This run uses the IHP SG13G2 PDK with a modified .lib file. The gates' delay, capacitance and power values were changed, so the results differ from those of the original IHP SG13G2. The other PDK files (.lef, .gds, wire RC) are unchanged.

`config.mk`:
```
export PLATFORM = ihp-sg13g2
export DESIGN_NAME = map_sprite_writer
export DESIGN_NICKNAME = d
export VERILOG_FILES = /design/src/rtl/map_pkg.sv /design/src/rtl/rr_arbiter.sv /design/src/rtl/map_sprite_writer.sv
export SDC_FILE = /design/constraint.sdc
export NUM_CORES = 1
export LEC_CHECK = 0
export CORE_MARGIN = 22
export CORE_UTILIZATION = 50
export DETAILED_ROUTE_END_ITERATION = 10
export DONT_BUFFER_PORTS = 1
export LIB_FILES = /design/modified/sg13g2_stdcell_typ_1p20V_25C.lib
export PLACE_DENSITY = 0.69
export SLEW_MARGIN = 30
export SYNTH_ARGS = -nofsm -noshare
export SYNTH_HDL_FRONTEND = slang
export SYNTH_SLANG_ARGS = --single-unit
```
`constraint.sdc`:
```
create_clock -name CLOCK_50 -period 2.5 [get_ports CLOCK_50]
set_clock_uncertainty 0.05 [all_clocks]
set_input_delay 0.125 -clock CLOCK_50 [delete_from_list [all_inputs] [get_ports CLOCK_50]]
set_output_delay 0.125 -clock CLOCK_50 [all_outputs]
set_load 0.05 [all_outputs]
```
`src/rtl/map_pkg.sv`:
```
// Shared tile codes, map geometry defaults, FSM states and row-word slicing for the map RAM writer.
package map_pkg;

   localparam logic [3:0] TILE_EMPTY  = 4'h0;
   localparam logic [3:0] TILE_WALL   = 4'h1;
   localparam logic [3:0] TILE_PILL   = 4'h2;
   localparam logic [3:0] TILE_PACMAN = 4'h3;
   localparam logic [3:0] TILE_GHOST  = 4'h4;

   localparam int MAP_COLS = 40;
   localparam int MAP_ROWS = 30;

   typedef enum logic [3:0] {
      ST_IDLE,
      ST_REJECT,
      ST_CHK_RD,
      ST_CHK_WAIT,
      ST_CUR_RD,
      ST_CUR_WAIT,
      ST_CUR_WR,
      ST_NXT_RD,
      ST_NXT_WAIT,
      ST_NXT_WR,
      ST_DONE
   } map_state_t;

   // Column 0 sits at the MSB end of the row word.
   function automatic int tile_lsb(input int col, input int cols, input int tile_w);
      return (cols - 1 - col) * tile_w;
   endfunction

endpackage

```
`src/rtl/rr_arbiter.sv`:
```
// Round-robin arbiter: combinational grant of the lowest requester at or after the pointer;
// the pointer moves past the winner only when advance is asserted.
module rr_arbiter #(
   parameter int N     = 3,
   parameter int IDX_W = (N > 1) ? $clog2(N) : 1
) (
   input  logic             clk,
   input  logic             rst,
   input  logic [N-1:0]     req,
   input  logic             advance,
   output logic [N-1:0]     grant,
   output logic [IDX_W-1:0] index,
   output logic             any
);

   logic [IDX_W-1:0] ptr_q;

   always_comb begin
      int c;
      c     = 0;
      any   = 1'b0;
      index = '0;
      grant = '0;
      for (int i = 0; i < N; i++) begin
         c = (int'(ptr_q) + i) % N;
         if (!any && req[c]) begin
            any   = 1'b1;
            index = IDX_W'(c);
         end
      end
      if (any) grant[index] = 1'b1;
   end

   always_ff @(posedge clk or posedge rst) begin
      if (rst) begin
         ptr_q <= '0;
      end else if (advance && any) begin
         ptr_q <= (index == IDX_W'(N - 1)) ? '0 : index + 1'b1;
      end
   end

endmodule

```
`src/rtl/map_sprite_writer.sv`:
```
// Arbitrated read-modify-write sprite mover on map_RAM port B: done 9 cycles after grant, 3 if walled, 2 if rejected.
// Requests are levels held until done; MAP_PILL_COUNT_EN adds a saturating pill counter for channel 0.
module map_sprite_writer
   import map_pkg::*;
#(
   parameter int                      N_SPR        = 3,
   parameter int                      COLS         = MAP_COLS,
   parameter int                      ROWS         = MAP_ROWS,
   parameter int                      TILE_W       = 4,
   parameter int                      X_W          = 6,
   parameter int                      Y_W          = 5,
   parameter logic [N_SPR*TILE_W-1:0] SPR_CODES    = {4'h4, 4'h4, 4'h3},
   parameter logic [N_SPR-1:0]        RESTORE_MASK = 3'b110
) (
   input  logic                     CLOCK_50,
   input  logic                     reset,
   input  logic [N_SPR-1:0]         req,
   input  logic [N_SPR*X_W-1:0]     curr_x,
   input  logic [N_SPR*Y_W-1:0]     curr_y,
   input  logic [N_SPR*X_W-1:0]     next_x,
   input  logic [N_SPR*Y_W-1:0]     next_y,
   output logic [N_SPR-1:0]         done,
   output logic                     blocked,
   output logic [TILE_W-1:0]        hit_code,
   output logic [Y_W-1:0]           ram_addr,
   output logic [COLS*TILE_W-1:0]   ram_wdata,
   output logic                     ram_wren,
   input  logic [COLS*TILE_W-1:0]   ram_rdata,
   output logic [15:0]              pill_count
);

   localparam int IDX_W = (N_SPR > 1) ? $clog2(N_SPR) : 1;
   localparam int ROW_W = COLS * TILE_W;
   localparam logic [TILE_W-1:0] T_EMPTY = TILE_W'(TILE_EMPTY);
   localparam logic [TILE_W-1:0] T_WALL  = TILE_W'(TILE_WALL);

   map_state_t         state_q, state_d;
   logic [N_SPR-1:0]   arb_grant;
   logic [IDX_W-1:0]   arb_index;
   logic               arb_any;

   logic [N_SPR-1:0]   gnt_q;
   logic [IDX_W-1:0]   g_q;
   logic [X_W-1:0]     cx_q, nx_q, sel_cx, sel_nx;
   logic [Y_W-1:0]     cy_q, ny_q, sel_cy, sel_ny;
   logic               reject;
   logic               blocked_q;
   logic [TILE_W-1:0]  hit_q;
   logic [ROW_W-1:0]   row_q;
   logic [TILE_W-1:0]  under [N_SPR];
   logic [TILE_W-1:0]  chk_tile, restore_code, spr_code;
   logic               hit_is_spr;

   rr_arbiter #(.N(N_SPR), .IDX_W(IDX_W)) u_arb (
      .clk     (CLOCK_50),
      .rst     (reset),
      .req     (req),
      .advance (state_q == ST_IDLE),
      .grant   (arb_grant),
      .index   (arb_index),
      .any     (arb_any)
   );

   assign sel_cx = curr_x[int'(arb_index)*X_W +: X_W];
   assign sel_cy = curr_y[int'(arb_index)*Y_W +: Y_W];
   assign sel_nx = next_x[int'(arb_index)*X_W +: X_W];
   assign sel_ny = next_y[int'(arb_index)*Y_W +: Y_W];

   // Off-map targets and zero-length moves never touch the RAM.
   assign reject = (int'(sel_nx) >= COLS) || (int'(sel_ny) >= ROWS) ||
                   ((sel_nx == sel_cx) && (sel_ny == sel_cy));

   assign chk_tile     = ram_rdata[tile_lsb(int'(nx_q), COLS, TILE_W) +: TILE_W];
   assign restore_code = RESTORE_MASK[g_q] ? under[g_q] : T_EMPTY;
   assign spr_code     = SPR_CODES[int'(g_q)*TILE_W +: TILE_W];

   always_comb begin
      hit_is_spr = 1'b0;
      for (int i = 0; i < N_SPR; i++) begin
         if (hit_q == SPR_CODES[i*TILE_W +: TILE_W]) hit_is_spr = 1'b1;
      end
   end

   always_ff @(posedge CLOCK_50 or posedge reset) begin
      if (reset) state_q <= ST_IDLE;
      else       state_q <= state_d;
   end

   always_comb begin
      state_d = state_q;
      case (state_q)
         ST_IDLE:     if (arb_any) state_d = reject ? ST_REJECT : ST_CHK_RD;
         ST_REJECT:   state_d = ST_DONE;
         ST_CHK_RD:   state_d = ST_CHK_WAIT;
         ST_CHK_WAIT: state_d = (chk_tile == T_WALL) ? ST_DONE : ST_CUR_RD;
         ST_CUR_RD:   state_d = ST_CUR_WAIT;
         ST_CUR_WAIT: state_d = ST_CUR_WR;
         ST_CUR_WR:   state_d = ST_NXT_RD;
         ST_NXT_RD:   state_d = ST_NXT_WAIT;
         ST_NXT_WAIT: state_d = ST_NXT_WR;
         ST_NXT_WR:   state_d = ST_DONE;
         ST_DONE:     state_d = ST_IDLE;
         default:     state_d = ST_IDLE;
      endcase
   end

   always_comb begin
      done      = '0;
      blocked   = 1'b0;
      hit_code  = hit_q;
      ram_wren  = 1'b0;
      ram_addr  = '0;
      ram_wdata = '0;
      case (state_q)
         ST_CHK_RD, ST_CHK_WAIT, ST_NXT_RD, ST_NXT_WAIT: ram_addr = ny_q;
         ST_CUR_RD, ST_CUR_WAIT: ram_addr = cy_q;
         ST_CUR_WR: begin
            ram_addr  = cy_q;
            ram_wren  = 1'b1;
            ram_wdata = row_q;
            ram_wdata[tile_lsb(int'(cx_q), COLS, TILE_W) +: TILE_W] = restore_code;
         end
         ST_NXT_WR: begin
            ram_addr  = ny_q;
            ram_wren  = 1'b1;
            ram_wdata = row_q;
            ram_wdata[tile_lsb(int'(nx_q), COLS, TILE_W) +: TILE_W] = spr_code;
         end
         ST_DONE: begin
            done    = gnt_q;
            blocked = blocked_q;
         end
         default: ;
      endcase
   end

   always_ff @(posedge CLOCK_50 or posedge reset) begin
      if (reset) begin
         gnt_q     <= '0;
         g_q       <= '0;
         cx_q      <= '0;
         cy_q      <= '0;
         nx_q      <= '0;
         ny_q      <= '0;
         blocked_q <= 1'b0;
         hit_q     <= T_EMPTY;
         row_q     <= '0;
         for (int i = 0; i < N_SPR; i++) under[i] <= T_EMPTY;
      end else begin
         case (state_q)
            ST_IDLE: if (arb_any) begin
               gnt_q     <= arb_grant;
               g_q       <= arb_index;
               cx_q      <= sel_cx;
               cy_q      <= sel_cy;
               nx_q      <= sel_nx;
               ny_q      <= sel_ny;
               blocked_q <= reject;
               hit_q     <= T_EMPTY;
            end
            ST_CHK_WAIT: begin
               hit_q <= chk_tile;
               if (chk_tile == T_WALL) blocked_q <= 1'b1;
            end
            ST_CUR_WAIT, ST_NXT_WAIT: row_q <= ram_rdata;
            // Standing on another sprite must not leave a stale sprite behind later.
            ST_NXT_WR: under[g_q] <= hit_is_spr ? T_EMPTY : hit_q;
            default: ;
         endcase
      end
   end

`ifdef MAP_PILL_COUNT_EN
   localparam logic [TILE_W-1:0] T_PILL = TILE_W'(TILE_PILL);
   logic [15:0] pill_q;

   always_ff @(posedge CLOCK_50 or posedge reset) begin
      if (reset) begin
         pill_q <= '0;
      end else if ((state_q == ST_NXT_WR) && (g_q == '0) && (hit_q == T_PILL) &&
                   (pill_q != 16'hFFFF)) begin
         pill_q <= pill_q + 16'd1;
      end
   end

   assign pill_count = pill_q;
`else
   assign pill_count = 16'h0;
`endif

endmodule

```
`ihp-sg13g2_excerpts/config.mk`:
```
# From ihp-sg13g2/config.mk (excerpt)
# A value set with ?= is a default, which the design's own settings replace.
export DONT_USE_CELLS += \
sg13g2_lgcp_1 \
sg13g2_sighold \
sg13g2_slgcp_1 \
sg13g2_dfrbp_2
export CORE_MARGIN ?= 17.5
export PLACE_DENSITY ?= 0.65
export MIN_ROUTING_LAYER    ?= Metal2
export MAX_ROUTING_LAYER    ?= Metal5
```
`ihp-sg13g2_excerpts/tech.lef`:
```
# From ihp-sg13g2/lef/sg13g2_tech.lef (excerpt)
LAYER Metal1
  TYPE ROUTING ;
  DIRECTION HORIZONTAL ;
  PITCH 0.42 ;
  WIDTH 0.16 ;
END Metal1
LAYER Metal2
  TYPE ROUTING ;
  DIRECTION VERTICAL ;
  PITCH 0.48 ;
  WIDTH 0.20 ;
END Metal2
LAYER Metal3
  TYPE ROUTING ;
  DIRECTION HORIZONTAL ;
  PITCH 0.42 ;
  WIDTH 0.20 ;
END Metal3
LAYER Metal4
  TYPE ROUTING ;
  DIRECTION VERTICAL ;
  PITCH 0.48 ;
  WIDTH 0.20 ;
END Metal4
LAYER Metal5
  TYPE ROUTING ;
  DIRECTION HORIZONTAL ;
  PITCH 0.42 ;
  WIDTH 0.20 ;
END Metal5
# From ihp-sg13g2/lef/sg13g2_stdcell.lef (excerpt)
SITE CoreSite
  CLASS CORE ;
  SIZE 0.48 BY 3.78 ;
END CoreSite
```
`ihp-sg13g2_excerpts/setRC.tcl`:
```
# From ihp-sg13g2/setRC.tcl (excerpt)
# kohm/um and pF/um, for estimates until the routed wires are extracted.
set_layer_rc -layer Metal2 -resistance 2.53519E-03 -capacitance 1.69121E-04
set_layer_rc -layer Metal3 -resistance 1.54329E-03 -capacitance 1.82832E-04
set_layer_rc -layer Metal4 -resistance 6.31424E-04 -capacitance 1.66454E-04
set_layer_rc -layer Metal5 -resistance 6.84051E-04 -capacitance 8.57431E-05
set_wire_rc -signal -resistance 2.07259E-03 -capacitance 1.73072E-04
set_wire_rc -clock -resistance 2.48603E-03 -capacitance 1.44812E-04
```
`ihp-sg13g2_excerpts/modified/cells.lib`:
```
/* modified .lib: these are not the original PDK's values */
/* Excerpt of the modified library that the flow read. It holds, for a selection of cell families,
   the type with the most instances after synthesis (run 1). It also covers part of the worst setup
   path after layout (run 1). Some of that path's arcs have their delay table, with only the index
   points near the path's slews and loads. The other tables are samples, cut to their first index
   points. Everything else is left out. */
/* /design/modified/sg13g2_stdcell_typ_1p20V_25C.lib (modified) */
library (sg13g2_stdcell_typ_1p20V_25C) {
  delay_model : table_lookup;
  capacitive_load_unit (1,pf);
  leakage_power_unit : "1pW";
  time_unit : "1ns";
  voltage_unit : "1V";
  nom_voltage : 1.2;
  power_lut_template (POWER_7x7ds1) {
    variable_1 : input_transition_time;
    variable_2 : total_output_net_capacitance;
  }
  lu_table_template (TIMING_DELAY_7x7ds1) {
    variable_1 : input_net_transition;
    variable_2 : total_output_net_capacitance;
  }
  power_lut_template (passive_POWER_7x1ds1) {
    variable_1 : input_transition_time;
  }
  cell (sg13g2_a22oi_1) {
    area : 10.8486;
    cell_leakage_power : 63.8779;
    pin (Y) {
      direction : "output";
      function : "!((A1*A2)+(B1*B2))";
      max_capacitance : 0.3;
      timing () {
        related_pin : "A1";
        timing_sense : negative_unate;
        timing_type : combinational;
        cell_rise (TIMING_DELAY_7x7ds1) {
          index_1 ("0.0186, 0.0966, 0.174");
          index_2 ("0.001, 0.0234, 0.039");
          values ( \
            "0.0281192, 0.096486, 0.143385", \
            "0.0426546, 0.113805, 0.160898", \
            "0.0512983, 0.128221, 0.175736" \
          );
        }
      }
    }
    pin (A1) {
      direction : "input";
      capacitance : 0.00248289;
    }
    pin (A2) {
      direction : "input";
      capacitance : 0.00247655;
    }
    pin (B1) {
      direction : "input";
      capacitance : 0.0024303;
    }
    pin (B2) {
      direction : "input";
      capacitance : 0.00241231;
    }
  }
  cell (sg13g2_and2_1) {
    area : 9.072;
    cell_leakage_power : 85.3182;
    pin (X) {
      direction : "output";
      function : "(A*B)";
      max_capacitance : 0.3;
      timing () {
        related_pin : "A";
        timing_sense : positive_unate;
        timing_type : combinational;
        cell_rise (TIMING_DELAY_7x7ds1) {
          index_1 ("0.0186, 0.0966, 0.174");
          index_2 ("0.001, 0.0234");
          values ( \
            "0.0318228, 0.0648394", \
            "0.0472739, 0.0807576", \
            "0.0574133, 0.0912936" \
          );
        }
      }
    }
    pin (A) {
      direction : "input";
      capacitance : 0.00190692;
    }
    pin (B) {
      direction : "input";
      capacitance : 0.00190209;
    }
  }
  cell (sg13g2_buf_1) {
    area : 7.2576;
    cell_leakage_power : 60.6744;
    pin (X) {
      direction : "output";
      function : "A";
      max_capacitance : 0.3;
      timing () {
        related_pin : "A";
        timing_sense : positive_unate;
        timing_type : combinational;
        cell_fall (TIMING_DELAY_7x7ds1) {
          index_1 ("0.0186, 0.0966, 0.174");
          index_2 ("0.0234, 0.039, 0.0648");
          values ( \
            "0.0539455, 0.071387, 0.100084", \
            "0.071068, 0.0885425, 0.117263", \
            "0.081732, 0.099261, 0.128057" \
          );
        }
      }
    }
    pin (A) {
      direction : "input";
      capacitance : 0.00226339;
    }
  }
  cell (sg13g2_dfrbpq_1) {
    area : 48.9888;
    cell_leakage_power : 265.468;
    pin (Q) {
      direction : "output";
      function : "IQ";
      max_capacitance : 0.3;
      timing () {
        related_pin : "CLK";
        timing_sense : non_unate;
        timing_type : rising_edge;
        cell_fall (TIMING_DELAY_7x7ds1) {
          index_1 ("0.0186, 0.0966, 0.174");
          index_2 ("0.0234, 0.039, 0.0648");
          values ( \
            "0.104559, 0.121866, 0.150429", \
            "0.123426, 0.140801, 0.16935", \
            "0.136053, 0.15341, 0.181949" \
          );
        }
      }
    }
    pin (CLK) {
      direction : "input";
      capacitance : 0.00232653;
      internal_power () {
        rise_power (passive_POWER_7x1ds1) {
          index_1 ("0.0186, 0.0966, 0.174");
          values ( \
            "0.0102735, 0.00991427, 0.00993882" \
          );
        }
      }
    }
    pin (D) {
      direction : "input";
      capacitance : 0.00119248;
    }
    pin (RESET_B) {
      direction : "input";
      capacitance : 0.00427279;
    }
    ff (IQ,IQN) {
      clear : "RESET_B'";
      clocked_on : "CLK";
      next_state : "D";
    }
  }
  cell (sg13g2_inv_1) {
    area : 5.4432;
    cell_leakage_power : 28.3514;
    pin (Y) {
      direction : "output";
      function : "!(A)";
      max_capacitance : 0.3;
      timing () {
        related_pin : "A";
        timing_sense : negative_unate;
        timing_type : combinational;
        cell_rise (TIMING_DELAY_7x7ds1) {
          index_1 ("0.0186, 0.0966, 0.174");
          index_2 ("0.001, 0.0234");
          values ( \
            "0.0162461, 0.0670686", \
            "0.0314684, 0.100629", \
            "0.0390728, 0.127214" \
          );
        }
      }
    }
    pin (A) {
      direction : "input";
      capacitance : 0.00298215;
    }
  }
  cell (sg13g2_mux2_1) {
    area : 18.144;
    cell_leakage_power : 142.877;
    pin (X) {
      direction : "output";
      function : "(!S*A0)+(S*A1)";
      max_capacitance : 0.3;
      timing () {
        related_pin : "A0";
        timing_sense : positive_unate;
        timing_type : combinational;
        cell_rise (TIMING_DELAY_7x7ds1) {
          index_1 ("0.0186, 0.0966, 0.174");
          index_2 ("0.001, 0.0234");
          values ( \
            "0.049768, 0.0942547", \
            "0.0721395, 0.116836", \
            "0.0873632, 0.132622" \
          );
        }
      }
      internal_power () {
        related_pin : "S";
        rise_power (POWER_7x7ds1) {
          index_1 ("0.0186, 0.0966, 0.174");
          index_2 ("0.001, 0.0234, 0.039");
          values ( \
            "0.0121629, 0.0126729, 0.0127097", \
            "0.0120405, 0.0125246, 0.0126029", \
            "0.0119987, 0.0123879, 0.0124705" \
          );
        }
      }
    }
    pin (A0) {
      direction : "input";
      capacitance : 0.00214102;
    }
    pin (A1) {
      direction : "input";
      capacitance : 0.00222115;
    }
    pin (S) {
      direction : "input";
      capacitance : 0.00388874;
    }
  }
  cell (sg13g2_nand2_1) {
    area : 7.2576;
    cell_leakage_power : 33.3107;
    pin (Y) {
      direction : "output";
      function : "!(A*B)";
      max_capacitance : 0.3;
      timing () {
        related_pin : "A";
        timing_sense : negative_unate;
        timing_type : combinational;
        cell_fall (TIMING_DELAY_7x7ds1) {
          index_1 ("0.3294, 0.6408");
          index_2 ("0.0234, 0.039");
          values ( \
            "0.151721, 0.199474", \
            "0.200438, 0.261367" \
          );
        }
      }
      timing () {
        related_pin : "B";
        timing_sense : negative_unate;
        timing_type : combinational;
        cell_rise (TIMING_DELAY_7x7ds1) {
          index_1 ("0.0186, 0.0966");
          index_2 ("0.001, 0.0234");
          values ( \
            "0.0156227, 0.0532398", \
            "0.0308196, 0.0787491" \
          );
        }
      }
      internal_power () {
        related_pin : "B";
        rise_power (POWER_7x7ds1) {
          index_1 ("0.0186, 0.0966");
          index_2 ("0.001, 0.0234, 0.039");
          values ( \
            "0.00249359, 0.0026822, 0.00265065", \
            "0.00229858, 0.00250818, 0.00251482" \
          );
        }
      }
    }
    pin (A) {
      direction : "input";
      capacitance : 0.00225103;
    }
    pin (B) {
      direction : "input";
      capacitance : 0.00232293;
    }
  }
  cell (sg13g2_nand3_1) {
    area : 9.072;
    pin (Y) {
      direction : "output";
      function : "!(A*B*C)";
      max_capacitance : 0.3;
      timing () {
        related_pin : "B";
        timing_sense : negative_unate;
        timing_type : combinational;
        cell_fall (TIMING_DELAY_7x7ds1) {
          index_1 ("0.0966, 0.174, 0.3294");
          index_2 ("0.001, 0.0234");
          values ( \
            "0.0467875, 0.131608", \
            "0.0568978, 0.15022", \
            "0.0705298, 0.182031" \
          );
        }
      }
    }
    pin (A) {
      direction : "input";
      capacitance : 0.00224622;
    }
    pin (B) {
      direction : "input";
      capacitance : 0.0023474;
    }
    pin (C) {
      direction : "input";
      capacitance : 0.00232375;
    }
  }
  cell (sg13g2_nor2_1) {
    area : 7.2576;
    cell_leakage_power : 33.9986;
    pin (Y) {
      direction : "output";
      function : "!(A+B)";
      max_capacitance : 0.3;
      timing () {
        related_pin : "B";
        timing_sense : negative_unate;
        timing_type : combinational;
        cell_rise (TIMING_DELAY_7x7ds1) {
          index_1 ("0.0186, 0.0966, 0.174");
          index_2 ("0.001, 0.0234, 0.039, 0.0648");
          values ( \
            "0.0333171, 0.157811, 0.242498, 0.381812", \
            "0.0548192, 0.190997, 0.275778, 0.415629", \
            "0.0664337, 0.222262, 0.308253, 0.448037" \
          );
        }
      }
    }
    pin (A) {
      direction : "input";
      capacitance : 0.00255417;
    }
    pin (B) {
      direction : "input";
      capacitance : 0.00245201;
    }
  }
  cell (sg13g2_o21ai_1) {
    area : 9.072;
    cell_leakage_power : 73.4512;
    pin (Y) {
      direction : "output";
      function : "!((A1+A2)*B1)";
      max_capacitance : 0.3;
      timing () {
        related_pin : "A2";
        timing_sense : negative_unate;
        timing_type : combinational;
        cell_fall (TIMING_DELAY_7x7ds1) {
          index_1 ("0.0186, 0.0966, 0.174");
          index_2 ("0.0234, 0.039, 0.0648");
          values ( \
            "0.0908976, 0.134545, 0.206759", \
            "0.114744, 0.158955, 0.231326", \
            "0.134403, 0.18071, 0.254004" \
          );
        }
      }
    }
    pin (A1) {
      direction : "input";
      capacitance : 0.00289953;
    }
    pin (A2) {
      direction : "input";
      capacitance : 0.00287292;
    }
    pin (B1) {
      direction : "input";
      capacitance : 0.00276028;
    }
  }
  cell (sg13g2_or2_1) {
    area : 9.072;
    cell_leakage_power : 87.3202;
    pin (X) {
      direction : "output";
      function : "(A+B)";
      max_capacitance : 0.3;
      timing () {
        related_pin : "A";
        timing_sense : positive_unate;
        timing_type : combinational;
        cell_rise (TIMING_DELAY_7x7ds1) {
          index_1 ("0.0186, 0.0966, 0.174");
          index_2 ("0.001, 0.0234, 0.039");
          values ( \
            "0.040584, 0.0880855, 0.119357", \
            "0.0673419, 0.11522, 0.14653", \
            "0.0845978, 0.133102, 0.164382" \
          );
        }
      }
    }
    pin (A) {
      direction : "input";
      capacitance : 0.00244406;
    }
    pin (B) {
      direction : "input";
      capacitance : 0.00227415;
    }
  }
  cell (sg13g2_tielo) {
    area : 7.2576;
    cell_leakage_power : 25.4531;
    pin (L_LO) {
      direction : "output";
      function : "0";
    }
  }
  cell (sg13g2_xnor2_1) {
    area : 14.5152;
    cell_leakage_power : 112.965;
    pin (Y) {
      direction : "output";
      function : "!(A^B)";
      max_capacitance : 0.3;
      timing () {
        related_pin : "A";
        timing_sense : non_unate;
        timing_type : combinational;
        cell_rise (TIMING_DELAY_7x7ds1) {
          index_1 ("0.0186, 0.0966, 0.174");
          index_2 ("0.001, 0.0234");
          values ( \
            "0.041885, 0.14354", \
            "0.0630921, 0.168309", \
            "0.0762663, 0.189703" \
          );
        }
      }
    }
    pin (A) {
      direction : "input";
      capacitance : 0.00607153;
    }
    pin (B) {
      direction : "input";
      capacitance : 0.00549537;
    }
  }
}
```
(results with the modified .lib)
After elaboration in Yosys (flattened, before gate mapping):

Cells that the tools add are included.
Widths: inputs -> output; s select.

* register bits: 210
* output and inout port bits: 190
* logic and storage cells: 131

* add/sub/neg operators: 7
* multiply operators: 2
* divide/modulo/power cells: 3
* magnitude comparators: 10
* equal/unequal tests: 18
* shift operators: 10
* mux-type cells: 46
* bitwise gates (word level): 1
* reduce and logical (&&, ||, !) cells: 20

Operators with widths (count)
* $bwmux 160: 2
* $pmux 160 s2: 1
* $shift 4x33->160 const A: 2
* $shiftx 4x33->160: 2
* $shiftx 160x9->4: 1
* $lt 32x4->1 const B: 3
* $neg 9->33: 2
* $mod 32x3->32 const B: 2
* $pmux 4 s9: 1
* $mod 3x3->32 const B: 1
* $mux 4: 8
* $shiftx 15x32->5: 1
* $shiftx 18x32->6: 1
* $eq 4x3->1 const B: 5
* $shiftx 18x6->6: 1
* $mux 1: 17
* $shiftx 15x6->5: 1
* $sub 6x6->7 const A: 2
* $bwmux 12: 1
* $eq 4x2->1 const B: 3
* $eq 4x4->1 const B: 3
* $shiftx 12x5->4 const A: 1
* $mux 2: 5
* $pmux 5 s2: 1
* 34 further kinds: 50

Longest topological paths before layout:

Gate-level depths: netlist (run 1).

* word-level depth: 19
* depth in mapped cells: 15
* gate-level depth less buffers: 8

Cells and area by module:

From an unflattened synthesis (run 1), not the netlist that was laid out.

* cell total of the unflattened synthesis: 1909
* area total of the unflattened synthesis: 27781.6 um^2

Modules (own cells, without submodules)
* map_sprite_writer: instances 1, cells an instance 1876, area each 27420.6 um^2
* rr_arbiter: instances 1, cells an instance 33, area each 361.0 um^2

Worst setup path after synthesis (run 1):

OpenSTA, ideal clock, no wires.

* kind: flip-flop to output port
* start point: register gnt_q[2] (netlist name)
* end point: output ram_wdata[143]
* data arrival time: 0.835 ns
* path slack: 1.490 ns
* stages on the path, launching flop included: 11
* buffers on the path: 3
* path through: dfrbpq_1 > buf_1 > nor2b_1 > buf_1 > and2_1 > a21oi_1 > buf_1 > nor3_2 > nand2_1 > or2_1 > o21ai_1

RTL lines
* end: declaration: RTL line map_sprite_writer.sv:26 `output logic [COLS*TILE_W-1:0] ram_wdata,`

Worst setup path in the final report (run 1):

* start point: register nx_q[0]
* end point: output ram_wdata[28]

* word-level cells in the longest chain between the ends: 5
* elaborated cells between the ends (all ways): 6
* classes of those cells: 2 x add/sub; 2 x shift; 2 x mux

Ends and longest elaborated chain
* start: declaration: RTL line map_sprite_writer.sv:44 `logic [X_W-1:0] cx_q, nx_q, sel_cx, sel_nx;`
* start signal: assignment: RTL line map_sprite_writer.sv:156 `nx_q <= sel_nx;`
* $sub 6x6->7 (*): RTL line map_pkg.sv:29 `return (cols - 1 - col) * tile_w;`
* $neg 9->33 (*): RTL line map_sprite_writer.sv:127 `ram_wdata[tile_lsb(int'(nx_q), COLS, TILE_W) +: TILE_W] = spr_code;`
* $shiftx 4x33->160 or $shift 4x33->160 (tied branches): RTL line map_sprite_writer.sv:127
* $bwmux 160 (*): RTL line map_sprite_writer.sv:127
* $pmux 160 s2 (*): RTL line map_sprite_writer.sv:114 `case (state_q)`

Mark *: on every way between the ends. The rest lies on a longest branch, timed or not.

Use of the excerpt's cells after synthesis (run 1):

Instances and area
* nand2_1: count 254, total area 1843.4 um^2
* mux2_1: count 226, total area 4100.5 um^2
* dfrbpq_1: count 202, total area 9895.7 um^2
* o21ai_1: count 199, total area 1805.3 um^2
* buf_1: count 188, total area 1364.4 um^2
* a22oi_1: count 97, total area 1052.3 um^2
* inv_1: count 93, total area 506.2 um^2
* nand3_1: count 67, total area 607.8 um^2
* nor2_1: count 65, total area 471.7 um^2
* and2_1: count 58, total area 526.2 um^2
* or2_1: count 21, total area 190.5 um^2
* xnor2_1: count 13, total area 188.7 um^2
* tielo: count 1, total area 7.3 um^2
* other types (25): count 449, total area 5855.1 um^2
* all cells: count 1933, total area 28415.3 um^2

Worst setup path after layout (run 1), arc by arc:

Extracted parasitics: loads include the wires, and delays are computed at the effective capacitance, not at the whole load.

* kind: flip-flop to output port
* launch clock arrival: 0.1359 ns

Arc by arc
* dfrbpq_1: timing arc CLK->Q, transitions rise->fall, input wire delay 0.0000 ns, input transition 0.0118 ns, fanout 7, load 0.0296 pF, arc delay 0.1096 ns, arrival at the output 0.2455 ns
* buf_1: timing arc A->X, transitions fall->fall, input wire delay 0.0004 ns, input transition 0.0482 ns, fanout 8, load 0.0508 pF, arc delay 0.0903 ns, arrival at the output 0.3362 ns
* nor2_1: timing arc B->Y, transitions fall->rise, input wire delay 0.0001 ns, input transition 0.0808 ns, fanout 7, load 0.0433 pF, arc delay 0.2915 ns, arrival at the output 0.6278 ns
* nand2_1: timing arc A->Y, transitions rise->fall, input wire delay 0.0003 ns, input transition 0.3421 ns, fanout 6, load 0.0377 pF, arc delay 0.1978 ns, arrival at the output 0.8260 ns
* nor2_2: timing arc B->Y, transitions fall->rise, input wire delay 0.0004 ns, input transition 0.1615 ns, fanout 4, load 0.0320 pF, arc delay 0.1735 ns, arrival at the output 0.9999 ns
* nand3_1: timing arc B->Y, transitions rise->fall, input wire delay 0.0002 ns, input transition 0.1519 ns, fanout 1, load 0.0066 pF, arc delay 0.0766 ns, arrival at the output 1.0766 ns
* nand2_1: timing arc B->Y, transitions fall->rise, input wire delay 0.0001 ns, input transition 0.0527 ns, fanout 1, load 0.0073 pF, arc delay 0.0342 ns, arrival at the output 1.1109 ns
* o21ai_1: timing arc B1->Y, transitions rise->fall, input wire delay 0.0001 ns, input transition 0.0280 ns, fanout 4, load 0.0360 pF, arc delay 0.1230 ns, arrival at the output 1.2340 ns
* nor2_1: timing arc B->Y, transitions fall->rise, input wire delay 0.0016 ns, input transition 0.1514 ns, fanout 1, load 0.0042 pF, arc delay 0.0845 ns, arrival at the output 1.3201 ns
* o21ai_1: timing arc A2->Y, transitions rise->fall, input wire delay 0.0000 ns, input transition 0.0700 ns, fanout 1, load 0.0530 pF, arc delay 0.1894 ns, arrival at the output 1.5095 ns

* data arrival time: 1.5102 ns
* data required time: 2.3250 ns
* path slack: 0.8148 ns

(results with the modified .lib)
==> results.ini, run 1 <==
[status]
status=finished, final reports clean

[route]
dr.first_iter.drc_count=2052
routed_wl_um=101000
routed-via-count=16300
antenna_left=0
drcViolationCount=0
firstDrtPassIters=7
post_drt_via_cell_ratio=8.01
wl_per_cell_um=49.7

[pwr]
power_frac_seq_pct=34.7
power_frac_comb_pct=46.0
clockPowerShare_pct=19.2
p_sw_share_pct=33.6
ir_worst_vdd_mv=42.8
powerDensity_nw_per_um2=640
p_int_uw=13200
p_sw_uw=6700
p_leak_uw=0.809

[final_layout]
postLayoutCellArea_um2=31200
drive_above_1_share_pct=4.13
area_growth_pct=9.63
n_antenna_cell=0
num-nets-final=2262
fin_cells=2032
num-fill-cells=2980

[synthesis]
ys_types=38
yosysMostFrequentCell=nand2_1
netlist_instances=1933
ys_warn_count=1
yosysTopAreaCell=dfrbpq_1
ys_top_cells_by_area=dfrbpq_1 (35%), mux2_1 (14%), nand2_1 (6.5%), o21ai_1 (6.4%), buf_1 (4.8%)
yosysSeqAreaShare_pct=34.8
syn-mean-instance-area_um2=14.7
yosys-top-cells-count=nand2_1 (254), mux2_1 (226), dfrbpq_1 (202), o21ai_1 (199), buf_1 (188)
syn_area_um2=28400
ys_dominant_reg_cell=dfrbpq_1
synth_top_area_share_pct=34.8
synth_seq_cells=202

[cts]
cts-root-buf=buf_8
cts.repair.resized=0
clk_pin_slew_ns=0.01
htreeDepth=2
clk_latency_ns=0.14
cts_buffers=31
hold_buffers=123
cts_setup_buffers=0
cts.sink_count=202
clock_path_buffers=3
cts_tree=built

[die]
fp.dieH_um=282
taps=0
die_width_um=282
start_util_pct=50.9
dieArea_um2=79800
pin_count=421
fp.coreArea_um2=55800
rows=62

[placement]
routabilityCongestion=0.657
post-dp-hpwl_um=80100
dp_cells=1860
placed_area_um2=27500
port_buffers=0

[worst_setup_path]
regToRegStartpoint=nx_q[2]
critPathKind=reg -> out
worst_setup_path_start_kind=flip-flop
crit_family=simple AND/OR/NAND/NOR gates
cp_data_arrival_time_ns=1.51
cpPeakStageDelay_ns=0.29
crit_path_cell_trace=buf_1 > nor2_1 > nand2_1 > nor2_2 > nand3_1 > nand2_1 > o21ai_1 > nor2_1 > o21ai_1
reg2reg_to=state_q[3]
crit_start=nx_q[0]
r2r_slack_ns=1.11
slowest_stage=nor2_1
rr_worst_depth=12
endpoint_kind=primary output
cp.required_ns=2.33
endpoint=ram_wdata[28]
worst-path-stages=9
path_buf_inv=1
cp_max_fo=8

[hold_path]
hold_path_class=in -> reg

[timing]
hold_viol_final=0
slew_viol_final=0
rsz0062_at_grt=false
worstMarginPinSlew_ns=0.643
period_needed_ns=1.69
fanout_violations=0
report.final.setup_viol=0
hold_slack_ns=0.0127
slew_headroom_pct=74.4
fmax_mhz=593
tns_ns=0
min_period_over_period_pct=67.4

[flow_run]
maxCapViolCount=0

[global_route]
use_metal3_pct=27.3
globalRouteTotalUtil_pct=15.8
grt_pass1_vias=15500
use_metal4_pct=2.21
gr-usage-metal2_pct=33.7
grt_max_degree=31
grt_pass1_wl_um=138000
overflow=0
grt-busiest-layer=Metal2
antenna_found_initial=0

-- sequential cells by signal (all words and copies together) (netlist names) --
signal,count
gnt_q,1
cy_q,5
nx_q,6
ny_q,5
cx_q,6
state_q,4
row_q,160
blocked_q,1
hit_code,4
u_arb.ptr_q,2
under,8
-- per-layer routing --
layer	vias up	wire (µm)
Metal5	-	2220
Metal2	7779	39900
Metal3	1336	48200
Metal4	148	10800
Metal1	7011	-
-- stage by stage --
step | power, µW | setup WS (ns) | util, %
after floorplan | 14100 | 0.130 | -
after global placement | 15400 | 1.02 | 49.2
after detailed placement | 15500 | 1.03 | 49.2
after CTS | 19600 | 0.871 | 55.4
after global routing | 20500 | 0.729 | 55.8
final | 19900 | 0.815 | 55.8
-- worst min path at each step --
stage / from / end / depth (start not counted)
4_1_cts: ram_rdata[1] / row_q[1] / 1
3_3_place_gp: gnt_q[2] / gnt_q[2] / 2
6_report: ram_rdata[18] / row_q[18] / 1
5_1_grt: ram_rdata[80] / row_q[80] / 1
2_1_floorplan: row_q[24] / row_q[24] / 2
3_5_place_dp: gnt_q[2] / gnt_q[2] / 2
-- power by group through the flow --
stage                     Combinational, µW  Clock, µW  Sequential [µW]
after detailed placement               8650          0             6870
after global routing                   9540       3920             7010
after global placement                 8540          0             6840
after CTS                              8890       3800             6870
final                                  9180       3830             6920
after floorplan                        7560          0             6500
-- placed cells by master, fill, tap and decap left out, types with 13 or more instances in the layout --
| master | netlist | final |
|---|---|---|
| tielo | 1 | 16 |
| nor2_2 | 21 | 21 |
| buf_1 | 188 | 165 |
| and2_1 | 58 | 58 |
| mux2_1 | 226 | 226 |
| mux4_1 | 24 | 24 |
| nand2_1 | 254 | 254 |
| nor2_1 | 65 | 65 |
| nand3_1 | 67 | 67 |
| a21o_1 | 45 | 45 |
| inv_1 | 93 | 93 |
| dfrbpq_1 | 202 | 202 |
| xnor2_1 | 13 | 13 |
| dlygate4sd3_1 | 0 | 138 |
| nor3_1 | 27 | 27 |
| a21oi_1 | 65 | 65 |
| buf_16 | 3 | 29 |
| o21ai_1 | 199 | 199 |
| a221oi_1 | 44 | 44 |
| nand2b_1 | 47 | 47 |
| nor2b_1 | 32 | 32 |
| or2_1 | 21 | 21 |
| a22oi_1 | 97 | 97 |
-- cell type report --
| class | count | area, µm² | share of cell area [%] |
|---|---|---|---|
| clock buffers | 34 | 1430 | 4.60 |
| flip-flops and latches | 202 | 9900 | 31.8 |
| repair buffers | 303 | 3450 | 11.1 |
| tie cells | 16 | 116 | 0.373 |
| inverters | 98 | 543 | 1.74 |
| multi-input cells | 1379 | 15700 | 50.4 |
-- worst reg2reg max path, delay by kind of cell, from the launching register on --
family | cells | stage delay (ns)
AO/OA/AOI/OAI | 3 | 0.19
buffers and inverters | 4 | 0.39
flip-flops | 1 | 0.10
multiplexers | 1 | 0.12
AND/OR/NAND/NOR | 4 | 0.48
-- cell families after synthesis --
logic type	count (synthesis)	share of synthesized area (%)
and+or+nand+nor	657	20.1
DFF	202	34.8
xor gates and xnor gates	22	1.12
other	1	0.0255
buffers and inverters	351	9.85
muxes	250	17.6
AOI/OAI and AO/OA	450	16.4
(Power assumes the default switching activity.)
==> run 2: changes to the inputs <==
--- a/config.mk
+++ b/config.mk
@@ -5,12 +5,13 @@
 export SDC_FILE = /design/constraint.sdc
 export NUM_CORES = 1
 export LEC_CHECK = 0
+export ABC_AREA = 1
 export CORE_MARGIN = 22
 export CORE_UTILIZATION = 50
 export DETAILED_ROUTE_END_ITERATION = 10
 export DONT_BUFFER_PORTS = 1
 export LIB_FILES = /design/modified/sg13g2_stdcell_typ_1p20V_25C.lib
-export PLACE_DENSITY = 0.69
+export PLACE_DENSITY = 0.66
 export SLEW_MARGIN = 30
 export SYNTH_ARGS = -nofsm -noshare
 export SYNTH_HDL_FRONTEND = slang
==> constraint.sdc (replaced) <==
create_clock -name CLOCK_50 -period 1.59 [get_ports CLOCK_50]
set_clock_uncertainty 0.05 [all_clocks]
set_input_delay 0.0795 -clock CLOCK_50 [delete_from_list [all_inputs] [get_ports CLOCK_50]]
set_output_delay 0.0795 -clock CLOCK_50 [all_outputs]
set_load 0.05 [all_outputs]
(results with the modified .lib)
==> results.ini, run 2 <==
[final_layout]
area_growth_pct=25.3  ; was 9.63%
drive_above_1_share_pct=9.69  ; was 4.13%
num-fill-cells=2938  ; was 2980
top_regs=row_q x160, under x8  ; unchanged
num-nets-final=2935  ; was 2262
postLayoutCellArea_um2=34800  ; was 31200 µm²
top_register=row_q  ; unchanged
largest_reg_flops=160  ; unchanged
layout_commonest_cell=nand2_1  ; unchanged
layout_common_cells=nand2_1 (408), inv_1 (297), o21ai_1 (281), buf_1 (217), dfrbpq_1 (202)  ; was nand2_1 (254), mux2_1 (226), dfrbpq_1 (202), o21ai_1 (199), buf_1 (165)

[cts]
clock_path_buffers=3  ; unchanged
cts-root-buf=buf_8  ; unchanged
cts.sink_count=202  ; unchanged
clk_latency_ns=0.14  ; about the same
cts_tree=built  ; unchanged
clk_pin_slew_ns=0.01  ; about the same
htreeDepth=2  ; unchanged
cts_buffers=31  ; unchanged

[die]
pin_count=421  ; unchanged
fp.dieH_um=280  ; was 282 µm
rows=62  ; unchanged
fp.coreArea_um2=55100  ; was 55800 µm²
taps=0  ; unchanged
die_width_um=280  ; was 282 µm
start_util_pct=50.4  ; was 50.9%
dieArea_um2=78300  ; was 79800 µm²

[worst_setup_path]
regToRegStartpoint=nx_q[0]  ; was nx_q[2]
critPathKind=reg -> out  ; unchanged
worst_setup_path_start_kind=flip-flop  ; unchanged
rr_worst_depth=14  ; was 12
cp.required_ns=1.46  ; was 2.33 ns
crit_path_cell_trace=buf_1 > inv_1 > nand2_1 > nor2_2 > nand2_1 > nor2_1 > inv_1 > a22oi_1 > nand2b_1 > nand3_1 > buf_4  ; was buf_1 > nor2_1 > nand2_1 > nor2_2 > nand3_1 > nand2_1 > o21ai_1 > nor2_1 > o21ai_1
crit_family=simple AND/OR/NAND/NOR gates  ; unchanged
path_buf_inv=4  ; was 1
r2r_slack_ns=0.25  ; was 1.11 ns
cp_max_fo=8  ; unchanged
reg2reg_to=blocked_q  ; was state_q[3]
endpoint_kind=primary output  ; unchanged
cp_data_arrival_time_ns=1.41  ; was 1.51 ns
cpPeakStageDelay_ns=0.25  ; was 0.29 ns
slowest_stage=nor2_1  ; unchanged

[timing]
tns_ns=0  ; unchanged
report.final.setup_viol=0  ; unchanged
slew_headroom_pct=81.1  ; was 74.4%
worstMarginPinSlew_ns=0.473  ; was 0.643 ns
hold_viol_final=0  ; unchanged
fanout_violations=0  ; unchanged
slew_viol_final=0  ; unchanged
rsz0062_at_grt=false  ; unchanged
period_needed_ns=1.54
fmax_mhz=651
min_period_over_period_pct=96.6

[route]
dr.first_iter.drc_count=1987  ; was 2052
antenna_left=0  ; unchanged
routed-via-count=19000  ; was 16300
routed_wl_um=107000  ; was 101000 µm
post_drt_via_cell_ratio=7.00  ; was 8.01
drcViolationCount=0  ; unchanged
firstDrtPassIters=5  ; was 7
wl_per_cell_um=39.4  ; was 49.7 µm

[synthesis]
ys_top_cells_by_area=dfrbpq_1 (36%), nand2_1 (11%), o21ai_1 (9.2%), inv_1 (5.8%), a21oi_1 (5.3%)  ; was dfrbpq_1 (35%), mux2_1 (14%), nand2_1 (6.5%), o21ai_1 (6.4%), buf_1 (4.8%)
yosysTopAreaCell=dfrbpq_1  ; unchanged
netlist_instances=2302  ; was 1933
syn-mean-instance-area_um2=12.1  ; was 14.7 µm²
yosysMostFrequentCell=nand2_1  ; unchanged
synth_seq_cells=202  ; unchanged
ys_types=33  ; was 38
ys_warn_count=1  ; unchanged
yosys-top-cells-count=nand2_1 (408), inv_1 (298), o21ai_1 (281), dfrbpq_1 (202), nor2_1 (181)  ; was nand2_1 (254), mux2_1 (226), dfrbpq_1 (202), o21ai_1 (199), buf_1 (188)
ys_dominant_reg_cell=dfrbpq_1  ; unchanged
yosysSeqAreaShare_pct=35.6  ; was 34.8%
syn_area_um2=27800  ; was 28400 µm²
synth_top_area_share_pct=35.6  ; was 34.8%

[pwr]
p_sw_uw=11800  ; was 6700 µW
ir_worst_vdd_mv=27.8  ; was 42.8 mV
clockPowerShare_pct=18.5  ; was 19.2%
power_frac_comb_pct=49.6  ; was 46.0%
p_int_uw=21000  ; was 13200 µW
powerDensity_nw_per_um2=939  ; was 640 nW/µm²
power_frac_seq_pct=32.0  ; was 34.7%
p_sw_share_pct=35.9  ; was 33.6%
p_total_uw=32700  ; was 19900 µW
p_leak_uw=0.705  ; was 0.809 µW

[global_route]
grt_max_degree=9  ; was 31
overflow=0  ; unchanged
globalRouteTotalUtil_pct=17.3  ; was 15.8%
antenna_found_initial=1  ; was 0
grt_pass1_vias=17800  ; was 15500
grt_pass1_wl_um=148000  ; was 138000 µm

[hold_path]
hold_path_class=in -> reg  ; unchanged
hp-start=curr_x[1]  ; was ram_rdata[18]
min_to=cx_q[1]  ; was row_q[18]
whs_path_depth=4  ; was 1

[placement]
routabilityCongestion=0.738  ; was 0.657
port_buffers=0  ; unchanged
placed_area_um2=30600  ; was 27500 µm²
post-dp-hpwl_um=85900  ; was 80100 µm

[status]
status=finished, final reports clean  ; unchanged

[flow_run]
maxCapViolCount=0  ; unchanged

## run 2: worst min-delay path, stage by stage
cell and delay (ns):
inv_1 0.02, nand2_1 0.03, nand2b_1 0.04, a21oi_1 0.03
## run 2: logic make-up (layout without fill, tap and decap cells)
| family | after synthesis | in the layout | synth area share [%] |
|---|---|---|---|
| simple gates | 936 | 936 | 27.5 |
| compound gates | 581 | 581 | 20.2 |
| buf+inv | 507 | 895 | 11.8 |
| flops | 202 | 202 | 35.6 |
| mux | 71 | 71 | 4.64 |
| xor+xnor | 4 | 4 | 0.209 |
| other cells | 1 | 25 | 0.0261 |
## run 2: what timing repair did
item | in CTS | in global routing
resized for setup | 0 | 5
setup buffers | 0 | 3
endpoints found under the hold margin | 161 | 1
hold buffers | 161 | 3
setup endpoints to repair | 0 | 19
## run 2: layout make-up
class	instances	area (µm²)	area share, %
Antenna cell	9	49.0	0.141
Clock buffer	34	1430	4.12
Inverter	314	1750	5.03
Multi-Input combinational cell	1592	14600	42.0
Sequential cell	202	9900	28.4
Tie cell	16	116	0.333
Timing Repair Buffer	547	6940	19.9
## run 2: power groups by stage
| stage | clock network (µW) | registers (µW) | logic [µW] |
|---|---|---|---|
| after floorplan | 0 | 10000 | 10500 |
| after global placement | 0 | 10400 | 14900 |
| after detailed placement | 0 | 10400 | 15200 |
| after CTS | 5980 | 10400 | 15600 |
| after global routing | 6160 | 10600 | 17100 |
| final | 6040 | 10500 | 16200 |
## run 2: worst max path at each step
stage / end / from / slack (ns) / cells after the start
finish: ram_wdata[122] / nx_q[1] / 0.05 / 11
global route: ram_wdata[106] / state_q[0] / 0.002 / 11
CTS: ram_wdata[134] / u_arb.ptr_q[1] / 0.02 / 9
detailed placement: ram_wdata[134] / u_arb.ptr_q[1] / 0.19 / 9
global placement: ram_wdata[134] / u_arb.ptr_q[1] / 0.22 / 9
floorplan: blocked_q / reset / 0.30 / 1
## run 2: per-stage QoR
step	instances	utilization [%]	worst slack (ns)	hold WS [ns]
floorplan	2317	-	0.296	0.0828
global placement	2504	55.5	0.225	0.0848
detailed placement	2504	55.5	0.187	0.0861
CTS	2699	62.9	0.0234	0.00216
global route	2705	63.1	0.00220	0.00304
finish	2714	63.2	0.0534	0.0229
## run 2: layer usage
metal	part of all wire (%)	routed length, µm	GRT usage (%)
Metal2	42	45000	39.2
Metal3	46	48700	28.1
Metal4	11	11900	2.75
Metal5	1.3	1420	0.611
==> run 3: changes to the inputs <==
--- a/config.mk
+++ b/config.mk
@@ -6,7 +6,7 @@
 export NUM_CORES = 1
 export LEC_CHECK = 0
 export ABC_AREA = 1
-export CORE_MARGIN = 22
+export CORE_MARGIN = 17
 export CORE_UTILIZATION = 50
 export DETAILED_ROUTE_END_ITERATION = 10
 export DONT_BUFFER_PORTS = 1
(results with the modified .lib)
==> results.ini, run 3 (synthesized netlist as in run 2, its figures left out) <==
[status]
status=finished, final reports clean  ; unchanged

[route]
routed-via-count=19000  ; about the same
post_drt_via_cell_ratio=7.02  ; was 7.00
dr.first_iter.drc_count=2219  ; was 1987
firstDrtPassIters=9  ; was 5
wl_per_cell_um=38.4  ; was 39.4 µm
antenna_left=0  ; unchanged
drcViolationCount=0  ; unchanged
routed_wl_um=104000  ; was 107000 µm

[cts]
cts.sink_count=202  ; unchanged
clock_path_buffers=3  ; unchanged
clk_pin_slew_ns=0.01  ; about the same
clk_latency_ns=0.14  ; about the same
cts_buffers=31  ; unchanged
cts_tree=built  ; unchanged
cts-root-buf=buf_8  ; unchanged
htreeDepth=2  ; unchanged

[die]
dieArea_um2=72800  ; was 78300 µm²
die_width_um=270  ; was 280 µm
rows=61  ; was 62
taps=0  ; unchanged
fp.coreArea_um2=54200  ; was 55100 µm²
start_util_pct=51.2  ; was 50.4%
fp.dieH_um=270  ; was 280 µm
pin_count=421  ; unchanged

[global_route]
grt_max_degree=9  ; unchanged
globalRouteTotalUtil_pct=18.0  ; was 17.3%
antenna_found_initial=1  ; unchanged
grt_pass1_wl_um=146000  ; was 148000 µm
overflow=0  ; unchanged
grt_pass1_vias=17700  ; was 17800

[timing]
fmax_mhz=677  ; was 651 MHz
slew_viol_final=0  ; unchanged
slew_headroom_pct=71.0  ; was 81.1%
tns_ns=0  ; unchanged
worst_slack_ns=0.113  ; was 0.0534 ns
hold_viol_final=0  ; unchanged
worstMarginPinSlew_ns=0.727  ; was 0.473 ns
report.final.setup_viol=0  ; unchanged
period_needed_ns=1.48  ; was 1.54 ns
hold_slack_ns=0.0166  ; was 0.0229 ns
fanout_violations=0  ; unchanged
rsz0062_at_grt=false  ; unchanged
min_period_over_period_pct=92.9  ; was 96.6%

[worst_setup_path]
path_buf_inv=3  ; was 4
cp.required_ns=1.46  ; about the same
slowest_stage=nor2_1  ; unchanged
cpPeakStageDelay_ns=0.20  ; was 0.25 ns
critPathKind=reg -> out  ; unchanged
cp_max_fo=8  ; unchanged
cpMostUsedCell=nor2_1
crit_family=simple AND/OR/NAND/NOR gates  ; unchanged
crit_path_cell_trace=inv_1 > nor2_1 > nor2_1 > inv_1 > nand2_1 > nor2_1 > nand2_1 > nor2_1 > a22oi_1 > o21ai_1 > buf_4  ; was buf_1 > inv_1 > nand2_1 > nor2_2 > nand2_1 > nor2_1 > inv_1 > a22oi_1 > nand2b_1 > nand3_1 > buf_4
cp_data_arrival_time_ns=1.35  ; was 1.41 ns
endpoint_kind=primary output  ; unchanged
worst_setup_path_start_kind=flip-flop  ; unchanged

[flow_run]
maxCapViolCount=0  ; unchanged

[final_layout]
num-fill-cells=2851  ; was 2938
area_growth_pct=25.3  ; about the same
largest_reg_flops=160  ; unchanged
num-nets-final=2931  ; was 2935
layout_commonest_cell=nand2_1  ; unchanged
drive_above_1_share_pct=9.63  ; was 9.69%
postLayoutCellArea_um2=34800  ; about the same
top_register=row_q  ; unchanged
top_regs=row_q x160, under x8  ; unchanged
layout_common_cells=nand2_1 (408), inv_1 (296), o21ai_1 (281), buf_1 (214), dfrbpq_1 (202)  ; was nand2_1 (408), inv_1 (297), o21ai_1 (281), buf_1 (217), dfrbpq_1 (202)

[pwr]
ir_worst_vdd_mv=24.3  ; was 27.8 mV
p_total_uw=32600  ; was 32700 µW
powerDensity_nw_per_um2=937  ; was 939 nW/µm²
p_leak_uw=0.685  ; was 0.705 µW

[placement]
placed_area_um2=30600  ; about the same
place_ws_ns=0.214  ; was 0.187 ns
post-dp-hpwl_um=84300  ; was 85900 µm
port_buffers=0  ; unchanged
routabilityCongestion=0.648  ; was 0.738

[hold_path]
hold_path_class=in -> reg  ; unchanged

## run 3: cell count changes in the layout (fill, tap and decap cells not counted), sizes merged
cell | previous run | this run
antennanp | 9 | 14
buf | 417 | 412
dlygate4sd3 | 164 | 165
## run 3: path summary, 6_finish.rpt
check	start	to	slack [ns]	cells past startpoint
min reg2reg	under[3]	under[3]	0.10	2
min in group asynchronous	reset	row_q[132]	0.20	2
max reg2reg	u_arb.ptr_q[1]	state_q[0]	0.36	19
min	next_x[9]	nx_q[3]	0.02	4
max	gnt_q[2]	ram_wdata[10]	0.11	11
max in group asynchronous	reset	row_q[51]	0.80	6
## run 3: power breakdown
group / total (µW) / internal, µW / switching, µW
logic: 16100 / 6820 / 9310
clock network: 6050 / 4500 / 1540
registers: 10400 / 9580 / 852
## run 3: what timing repair did
action                     CTS  global route
hold endpoints to repair   167             0
setup endpoints to repair    0            12
gates resized for setup      0             6
setup buffers                0             0
hold buffers               165             0
## run 3: metrics by stage
stage / utilization (%) / instances
final: 64.2 / 2715
after floorplan: - / 2317
after global routing: 64.1 / 2705
after detailed placement: 56.4 / 2502
after CTS: 64.0 / 2701
after global placement: 56.4 / 2502
## run 3: worst min-delay path: cells and delay by family
family | cells | cell delay, ns
AOI/OAI and AO/OA | 2 | 0.06
and+or+nand+nor | 1 | 0.03
buffers and inverters | 1 | 0.02
## run 3: area by class of cell
| cell class | count | area [µm²] | share of cell area, % |
|---|---|---|---|
| diodes | 14 | 76.2 | 0.219 |
| clock buffers | 34 | 1430 | 4.12 |
| repair buffers | 543 | 6910 | 19.8 |
| inverters | 314 | 1750 | 5.03 |
| multi-input cells | 1592 | 14600 | 42.0 |
| tie cells | 16 | 116 | 0.334 |
| flip-flops and latches | 202 | 9900 | 28.4 |
## run 3: per-layer routing
metal | wire, µm | vias to the layer above | part of all wire [%] | track usage, %
Metal4 | 11700 | 101 | 11 | 2.10
Metal3 | 48100 | 1538 | 46 | 30.0
Metal5 | 1320 | - | 1.3 | 0.312
Metal2 | 43100 | 8938 | 41 | 41.0
Metal1 | - | 8471 | - | -
